**src/rtl/addsub_result_stage.sv**
```systemverilog
// addsub_result_stage: registered flag/result stage behind the 64-bit adder/subtractor.
// Two-entry skid buffer on a valid/ready handshake. Optional signed saturation: ADDSUB_SAT_EN.
`default_nettype none

// +----------------------------------------------------------------------+
// | Module   : addsub_result_stage                                       |
// | Purpose  : Z/N/C/V derivation, optional saturation, skid-buffered    |
// |            output handshake, saturating overflow event counter       |
// | Revision : 1.0                                                       |
// +----------------------------------------------------------------------+
module addsub_result_stage #(
    parameter int W     = 64,
    parameter int CNT_W = 16
) (
    input  logic             clk,
    input  logic             rst,
    input  logic             in_valid,
    output logic             in_ready,
    input  logic [W-1:0]     in_s,
    input  logic             in_cout,
    input  logic             in_a_msb,
    input  logic             in_b_msb,
    input  logic             in_sub,
    output logic             out_valid,
    input  logic             out_ready,
    output logic [W-1:0]     out_s,
    output logic [3:0]       out_flags,
    output logic [CNT_W-1:0] ovf_cnt,
    input  logic             ovf_clr
);

    // State bits are {main_full, skid_full}; 2'b01 cannot occur.
    typedef enum logic [1:0] {
        ST_EMPTY = 2'b00,
        ST_ONE   = 2'b10,
        ST_TWO   = 2'b11
    } state_t;

    localparam logic [CNT_W-1:0] CNT_MAX = '1;

    state_t             state_q;
    logic [W-1:0]       main_s_q;
    logic [3:0]         main_f_q;
    logic [W-1:0]       skid_s_q;
    logic [3:0]         skid_f_q;
    logic [CNT_W-1:0]   cnt_q;
    logic [CNT_W-1:0]   cnt_d;

    logic               w_b_eff;
    logic               w_v;
    logic [W-1:0]       w_res;
    logic [3:0]         w_flags;
    logic               w_in_xfer;
    logic               w_drain;

    assign w_b_eff = in_b_msb ^ in_sub;
    assign w_v     = (in_a_msb == w_b_eff) & (in_s[W-1] != in_a_msb);

`ifdef ADDSUB_SAT_EN
    // Clamp toward the sign of operand a: positive overflow -> max, negative -> min.
    assign w_res = w_v ? {in_a_msb, {(W-1){~in_a_msb}}} : in_s;
`else
    assign w_res = in_s;
`endif

    assign w_flags   = {w_v, in_cout, w_res[W-1], (w_res == '0)};

    // Both handshake signals decode straight from state register bits.
    assign in_ready  = ~state_q[0];
    assign out_valid = state_q[1];
    assign out_s     = main_s_q;
    assign out_flags = main_f_q;
    assign ovf_cnt   = cnt_q;

    assign w_in_xfer = in_valid & in_ready;
    assign w_drain   = out_valid & out_ready;

    always_ff @(posedge clk or posedge rst) begin
        if (rst) begin
            state_q  <= ST_EMPTY;
            main_s_q <= '0;
            main_f_q <= 4'b0000;
            skid_s_q <= '0;
            skid_f_q <= 4'b0000;
        end else begin
            case (state_q)
                ST_EMPTY: begin
                    if (w_in_xfer) begin
                        main_s_q <= w_res;
                        main_f_q <= w_flags;
                        state_q  <= ST_ONE;
                    end
                end
                ST_ONE: begin
                    if (w_in_xfer && w_drain) begin
                        main_s_q <= w_res;
                        main_f_q <= w_flags;
                    end else if (w_in_xfer) begin
                        skid_s_q <= w_res;
                        skid_f_q <= w_flags;
                        state_q  <= ST_TWO;
                    end else if (w_drain) begin
                        state_q  <= ST_EMPTY;
                    end
                end
                ST_TWO: begin
                    if (w_drain) begin
                        main_s_q <= skid_s_q;
                        main_f_q <= skid_f_q;
                        state_q  <= ST_ONE;
                    end
                end
                default: state_q <= ST_EMPTY;
            endcase
        end
    end

    // Clear wins over a coincident increment; the count sticks at all-ones.
    always_comb begin
        cnt_d = cnt_q;
        if (ovf_clr) begin
            cnt_d = '0;
        end else if (w_in_xfer && w_v && (cnt_q != CNT_MAX)) begin
            cnt_d = cnt_q + CNT_W'(1);
        end
    end

    always_ff @(posedge clk or posedge rst) begin
        if (rst) begin
            cnt_q <= '0;
        end else begin
            cnt_q <= cnt_d;
        end
    end

endmodule

`default_nettype wire
```
**config.mk**
```make
export PLATFORM = asap7
export DESIGN_NAME = addsub_result_stage
export DESIGN_NICKNAME = d
export VERILOG_FILES = /design/src/rtl/addsub_result_stage.sv
export SDC_FILE = /design/constraint.sdc
export NUM_CORES = 1
export LEC_CHECK = 0
export ABC_CLOCK_PERIOD_IN_PS = 800
export BUFFER_PORTS_ARGS = -buffer_cell BUFx2_ASAP7_75t_R
export CORE_UTILIZATION = 30
export CORNER = TC
export CTS_CLUSTER_DIAMETER = 50
export DETAILED_ROUTE_END_ITERATION = 8
export SYNTH_ARGS = -nofsm -noshare
export SYNTH_HDL_FRONTEND = slang
export SYNTH_SLANG_ARGS = --single-unit
export TNS_END_PERCENT = 50
```
**constraint.sdc**
```tcl
# times in ps, capacitances in fF
create_clock -name clk -period 800 [get_ports clk]
set_input_delay 80 -clock clk [delete_from_list [all_inputs] [get_ports clk]]
set_output_delay 80 -clock clk [all_outputs]
set_load 1 [all_outputs]
```
==> run_results.csv, run 1 <==
group,metric,value,unit
die,design.core.area,359.3,sq um
die,start_util,30.31,%
layout,fillCellCount,1824,
routing,dr.pass1.iters,4,
setup_path,crit_type,"flop to flop",
sta,rsz0062_at_grt,"false",
layout,area_growth,22.27,%
placed_design,io_buffers,158,
min_path,min_path_type,"input pin to async pin",
yosys,yosysSeqAreaShare,52.91,%
die,io_pins,159,
clocking,cts.sinks,152,
setup_path,reg2reg_to,"out_s[49]",
sta,timing.final.crit_share,49.21,%
setup_path,ff2ff_setup_slack,406,ps
clocking,ctsResizeCount,0,
die,die_x,21.05,um
die,die_height,21.05,um
placed_design,dpl_cell_area,128.0,sq um
flow_run,drv_cap,0,
routing,drcViolationCount,0,
sta,min_period,393.7,ps
sta,hold_viol,0,
die,rows,70,
power_and_ir_drop,p_per_area,5084,mW/mm^2
yosys,synth_area_leaders,"DFFASRHQNx1 53%, NAND2x1 11%, OA211x2 7.5%, OA21x2 6.6%, AO21x1 5.5%",
setup_path,cp.arrival,472,ps
routing,wl_per_cell,2.161,um
setup_path,end_kind,"flop",
clocking,h-tree-depth,4,
yosys,netlist_instances,727,
sta,fin_skew,7.062,ps
global_route,grt_pass1_wl,3.883,mm
yosys,avgSynthCellArea,0.1498,sq um
setup_path,critPathMaxFanout,60,
yosys,netlist_area,108.9,sq um
setup_path,reg2reg_from,"state_q[1]",
yosys,synth_cell_types,37,
yosys,yosys_register_bits,152,
global_route,gr-total-overflow,0,
sta,drv_slew,69,
layout,num-nets-final,1086,
yosys,synth.top_cell.area_share,52.91,%
sta,hold_slack,10.18,ps
setup_path,cp-startpoint,"state_q[1]",
clocking,cts_setup_buffers,0,
sta,relSlewSlack,-16.89,%
layout,antenna_cells,0,
placed_design,gp_congestion,0.5502,
clocking,cts_root_buf,"BUFx4",
setup_path,rr_worst_depth,5,
placed_design,dp_hpwl,1.669,mm
routing,via_per_inst,6.692,
die,dieArea,443.2,sq um
power_and_ir_drop,p_leak,87.42,nW
routing,drt_iter0_drc,176,
sta,worst_slew_pin_slew,374.0,ps
yosys,yosysWarnings,1,
routing,vias,7803,
routing,antenna_left,0,
routing,wl,2.520,mm
outcome,violations,"max-slew violations",
clocking,cts_max_path_buffers,2,
layout,finalInstanceArea,133.1,sq um
sta,timing.setup.tns,0,ps
setup_path,endpoint,"out_s[49]",
clocking,cts_tree,"built",
global_route,grt_use_total,7.030,%
sta,max_freq,2540,MHz
setup_path,cp-start-kind,"flop",
clocking,clk_latency,87,ps
layout,drive_gt1_share,35.38,%
power_and_ir_drop,ir_drop,1.370,mV
power_and_ir_drop,p_total,0.6770,mW
clocking,numCtsBuffers,17,
yosys,synth_area_leader_cell,"DFFASRHQNx1",
global_route,grt_pass1_vias,7308,
clocking,hold_buffers,0,
sta,setup_viol,0,
global_route,grt_max_degree,135,
setup_path,crit_required,878,ps
outcome,status,"complete, but fails checks",
clocking,clkTransAtPathRegs,17,ps
-- power breakdown --
| group | leakage [nW] | internal, mW | switching (mW) |
|---|---|---|---|
| clock | 7.37 | 0.118 | 0.0923 |
| combinational | 53.1 | 0.0921 | 0.0855 |
| sequential | 27.0 | 0.260 | 0.0290 |
| total | 87.4 | 0.470 | 0.207 |
-- per-layer routing --
| metal | routed length, um | GRT usage (%) | up-vias |
|---|---|---|---|
| M1 | - | - | 2862 |
| M2 | 1023 | 16.03 | 4462 |
| M3 | 1149 | 13.09 | 386 |
| M4 | 241 | 3.189 | 93 |
| M5 | 106 | 2.442 | 0 |
| M6 | 0 | 0 | 0 |
| M7 | 0 | 0 | - |
-- synth_stat cells, drive strengths merged --
master and count:
AND2 3, AND3 9, AND4 1, AND5 1, AO21 75, AO22 1, AO31 5, AOI21 3
AOI211 1, AOI22 1, AOI221 1, BUF 48, DFFASRHQN 152, INV 94, NAND2 138, NOR2 7
NOR3 2, OA21 70, OA211 70, OAI21 2, OR2 2, OR3 12, OR4 19, OR5 7
TIEHI 1, XNOR2 1, XOR2 1
-- how the worst min path moves through the flow --
stage          slack (ps)           end
3_3_place_gp           66   ovf_cnt[15]
3_5_place_dp           66  out_flags[0]
2_1_floorplan          61    ovf_cnt[7]
4_1_cts                 9   ovf_cnt[15]
5_1_grt                 7     out_s[35]
6_report               10     out_s[35]
-- critical path: stages (launching register included) --
cell,delay (ps)
DFFASRHQNx1,87
NOR2x2,81
BUFx3,100
NAND2x1,18
OA211x2,42
AO21x1,23
-- cell type report --
type	count	area (sq um)	area share, %
Clock buffer	24	4.447	3.340
Clock inverter	8	0.7290	0.5475
Inverter	94	4.170	3.132
Multi-Input combinational cell	432	43.23	32.47
Sequential cell	152	57.62	43.28
Tap cell	140	4.082	3.066
Tie cell	152	6.648	4.993
Timing Repair Buffer	164	12.22	9.176
-- cell families (layout without fill, tap and decap cells) --
family / count (synthesis) / count (layout) / synth area share, %
AOI/OAI and AO/OA: 229 / 229 / 22.40
xor gates and xnor gates: 2 / 2 / 0.3079
buffers and inverters: 142 / 290 / 7.350
DFF: 152 / 152 / 52.91
other: 1 / 152 / 0.04017
and+or+nand+nor: 201 / 201 / 16.99
-- sequential cells by signal (all words and copies together) (netlist names) --
name,count
skid_s_q,63
out_s,63
out_flags,4
skid_f_q,4
ovf_cnt,16
state_q,2
-- cells in the final DEF, fill, tap and decap left out, types with 2 or more instances in the layout --
cell	instances
NOR2x1	6
OA211x2	70
BUFx2	160
DFFASRHQNx1	152
BUFx3	4
NAND2x1	138
AND2x2	3
AO31x2	5
OR5x1	7
OAI21x1	2
AOI21x1	3
BUFx8	3
INVx4	4
AO21x2	7
INVx5	2
OR4x1	17
TIEHIx1	152
BUFx10	19
OR4x2	2
INVx3	2
AO21x1	68
OA21x2	70
OR3x1	11
OR2x2	2
AND3x1	8
INVx1	92
-- through the flow --
step | setup slack [ps] | instances | util, %
4_1_cts | 413.6 | 1166 | 37.06
5_1_grt | 393.5 | 1166 | 37.06
2_1_floorplan | 307.6 | 878 | -
6_report | 406.3 | 1166 | 37.06
3_5_place_dp | 415.9 | 1134 | 35.62
3_3_place_gp | 420.2 | 1134 | 35.62
Power figures use the tool's default switching activity.
==> run 2: changes to the inputs <==
- ABC_AREA: not set -> 1
- ABC_CLOCK_PERIOD_IN_PS: 800 -> 315
- clock period: 800 -> 315 ps (I/O delays scaled with it)
==> run 2 against run 1 <==
Compared with the run above: the run now ends clean; cell count is 32% higher; clock skew is 0.98 ps lower; critical endpoint is now skid_s_q[29]; via count is 18% higher.
==> run_results.csv, run 2 <==
group,metric,value,unit
outcome,status,"completed",
sta,hold_viol,0,
yosys,yosysSeqAreaShare,48.28,%
sta,rsz0062_at_grt,"false",
routing,wl,2.748,mm
setup_path,end_kind,"flop",
sta,fin_skew,6.082,ps
placed_design,gp_congestion,0.5555,
clocking,numCtsBuffers,17,
die,rows,73,
global_route,grt_pass1_vias,8995,
power_and_ir_drop,p_int,1.338,mW
min_path,min_path_type,"input pin to flop",
layout,fillCellCount,2057,
global_route,gr-total-overflow,0,
yosys,yosys_register_bits,152,
routing,drt_iter0_drc,156,
layout,instances_no_fill,1535,
power_and_ir_drop,sequentialPowerShare,38.4,%
yosys,synth_area_leaders,"DFFASRHQNx1 48%, AO21x1 15%, NOR2x1 14%, AND2x2 5.4%, INVx1 3.4%",
die,die_height,21.95,um
yosys,synth-main-ff-cell,"DFFASRHQNx1",
clocking,cts_root_buf,"BUFx4",
routing,wl_m4,251,um
layout,mostFrequentLayoutCells,"361 x BUFx2, 203 x AO21x1, 197 x NOR2x1",
power_and_ir_drop,pwr-share-clk,29.0,%
global_route,grt_use_total,7.139,%
clocking,h-tree-depth,4,
power_and_ir_drop,p_total,1.940,mW
die,start_util,30.47,%
clocking,clkTransAtPathRegs,17,ps
sta,setup_viol,0,
layout,drive_gt1_share,36.57,%
routing,dr.pass1.iters,4,
routing,dr_wl_m3,1.317,mm
yosys,yosysMostFrequentCell,"AO21x1",
sta,timing.setup.tns,0,ps
setup_path,ff2ff_setup_slack,5,ps
sta,max_freq,3226,MHz
sta,worst_slew_pin_slew,224.7,ps
routing,antenna_left,0,
power_and_ir_drop,p_sw_share,31.03,%
flow_run,drv_cap,0,
clocking,cts_max_path_buffers,2,
routing,wl_per_cell,1.790,um
routing,via_per_inst,6.005,
setup_path,critPathMaxFanout,84,
layout,num-nets-final,1449,
sta,min_period,309.9,ps
die,die_x,21.95,um
routing,vias,9218,
power_and_ir_drop,ir_drop,3.937,mV
placed_design,placed_cells,1302,
sta,timing.final.crit_share,98.39,%
layout,antenna_cells,0,
yosys,synth_area_leader_cell,"DFFASRHQNx1",
clocking,cts.sinks,152,
power_and_ir_drop,p_leak,108.9,nW
setup_path,crit_required,382,ps
power_and_ir_drop,pwr-share-comb,32.6,%
clocking,clk_latency,87,ps
routing,wl_m2,1.092,mm
layout,area_growth,34.27,%
clocking,cts_tree,"built",
yosys,yosys-top-cells-count,"204 x AO21x1, 197 x NOR2x1, 152 x DFFASRHQNx1",
setup_path,cp.arrival,377,ps
die,io_pins,159,
power_and_ir_drop,p_sw,0.6021,mW
die,design.core.area,391.7,sq um
yosys,avgSynthCellArea,0.1356,sq um
setup_path,crit_type,"flop to flop",
yosys,netlist_instances,880,
layout,layout_commonest_cell,"BUFx2",
placed_design,dp_hpwl,1.856,mm
placed_design,io_buffers,158,
yosys,synth-async-reset-ratio,100.0,%
sta,relSlewSlack,29.77,%
global_route,grt_max_degree,86,
yosys,synth_cell_types,22,
routing,drcViolationCount,0,
die,dieArea,481.6,sq um
sta,drv_slew,0,
yosys,yosysWarnings,1,
yosys,synth.top_cell.area_share,48.28,%
power_and_ir_drop,p_per_area,12110,mW/mm^2
global_route,grt_pass1_wl,4.421,mm
setup_path,cp-start-kind,"flop",
yosys,netlist_area,119.4,sq um
==> run 2: cell types whose count changed after synthesis, sizes merged, moves of 9 or more <==
cell   delta
AO21    +129
AND2     +71
OAI21    +19
AND3      -9
OR4      -19
OA211    -70
NOR2    +193
OA21     -68
OR3       -9
NAND2    -85
==> run 2: power groups by stage <==
stage | clock network, mW | registers (mW) | logic [mW]
global placement | 0 | 0.754 | 0.551
detailed placement | 0 | 0.755 | 0.554
floorplan | 0 | 0.749 | 0.412
finish | 0.563 | 0.745 | 0.632
global route | 0.589 | 0.753 | 0.670
CTS | 0.571 | 0.745 | 0.633
==> run 2: path summary, 6_finish.rpt <==
path                               from      endpoint  cells after the start
max                          state_q[0]  skid_s_q[29]                      7
min                            in_s[57]     out_s[57]                      4
max reg2reg                  state_q[0]  skid_s_q[29]                      7
min reg2reg                out_flags[3]  out_flags[3]                      1
max in group asynchronous           rst  skid_s_q[57]                      5
min in group asynchronous           rst  skid_s_q[43]                      5
==> run 2: timing repair <==
| action | 4_1_cts | 5_1_grt |
|---|---|---|
| hold endpoints to repair | 171 | 18 |
| setup buffers | 0 | 0 |
| endpoints found under the setup margin | 0 | 0 |
| resized for setup | 0 | 0 |
| hold buffers | 186 | 15 |
==> run 2: cell type report <==
cell class / instances / area (sq um) / share of cell area (%)
Clock buffer: 26 / 4.943 / 3.084
Clock inverter: 6 / 0.7582 / 0.4731
Inverter: 98 / 4.403 / 2.748
Multi-Input combinational cell: 581 / 53.55 / 33.42
Sequential cell: 152 / 57.62 / 35.96
Tap cell: 146 / 4.257 / 2.657
Tie cell: 152 / 6.648 / 4.149
Timing Repair Buffer: 374 / 28.07 / 17.51
==> run 2: worst max-delay path: stages, from the launching register on <==
cell and delay [ps]:
DFFASRHQNx1 68, NAND2x1 30, INVx1 15, AND2x2 25, BUFx10 31, NOR2x1 25
AO21x1 21, BUFx2 19
==> run 2: cell families (layout without fill, tap and decap cells) <==
logic type	after synthesis	count (layout)	share of synthesized area, %
simple gates	338	338	25.90
compound gates	237	237	18.15
flops	152	152	48.28
buf+inv	146	504	6.829
xor+xnor	6	6	0.8063
other cells	1	152	0.03665
==> run 2: routing by layer <==
metal / part of all wire (%) / track usage, %
M7: 0 / 0
M6: 0 / 0
M5: 3.2 / 2.157
M4: 9.1 / 2.689
M3: 48 / 14.03
M2: 40 / 16.12
==> run 2: stage by stage <==
| step | hold WS, ps | worst slack [ps] | area (sq um) | util, % |
|---|---|---|---|---|
| final | 5.267 | 5.065 | 160.2 | 40.91 |
| after global placement | 56.21 | 33.95 | 139.9 | 35.72 |
| after CTS | 0.006418 | 22.06 | 159.2 | 40.63 |
| after global routing | 0.04522 | 5.344 | 160.2 | 40.91 |
| after floorplan | 26.11 | 31.52 | 126.0 | - |
| after detailed placement | 56.52 | 29.93 | 139.9 | 35.72 |
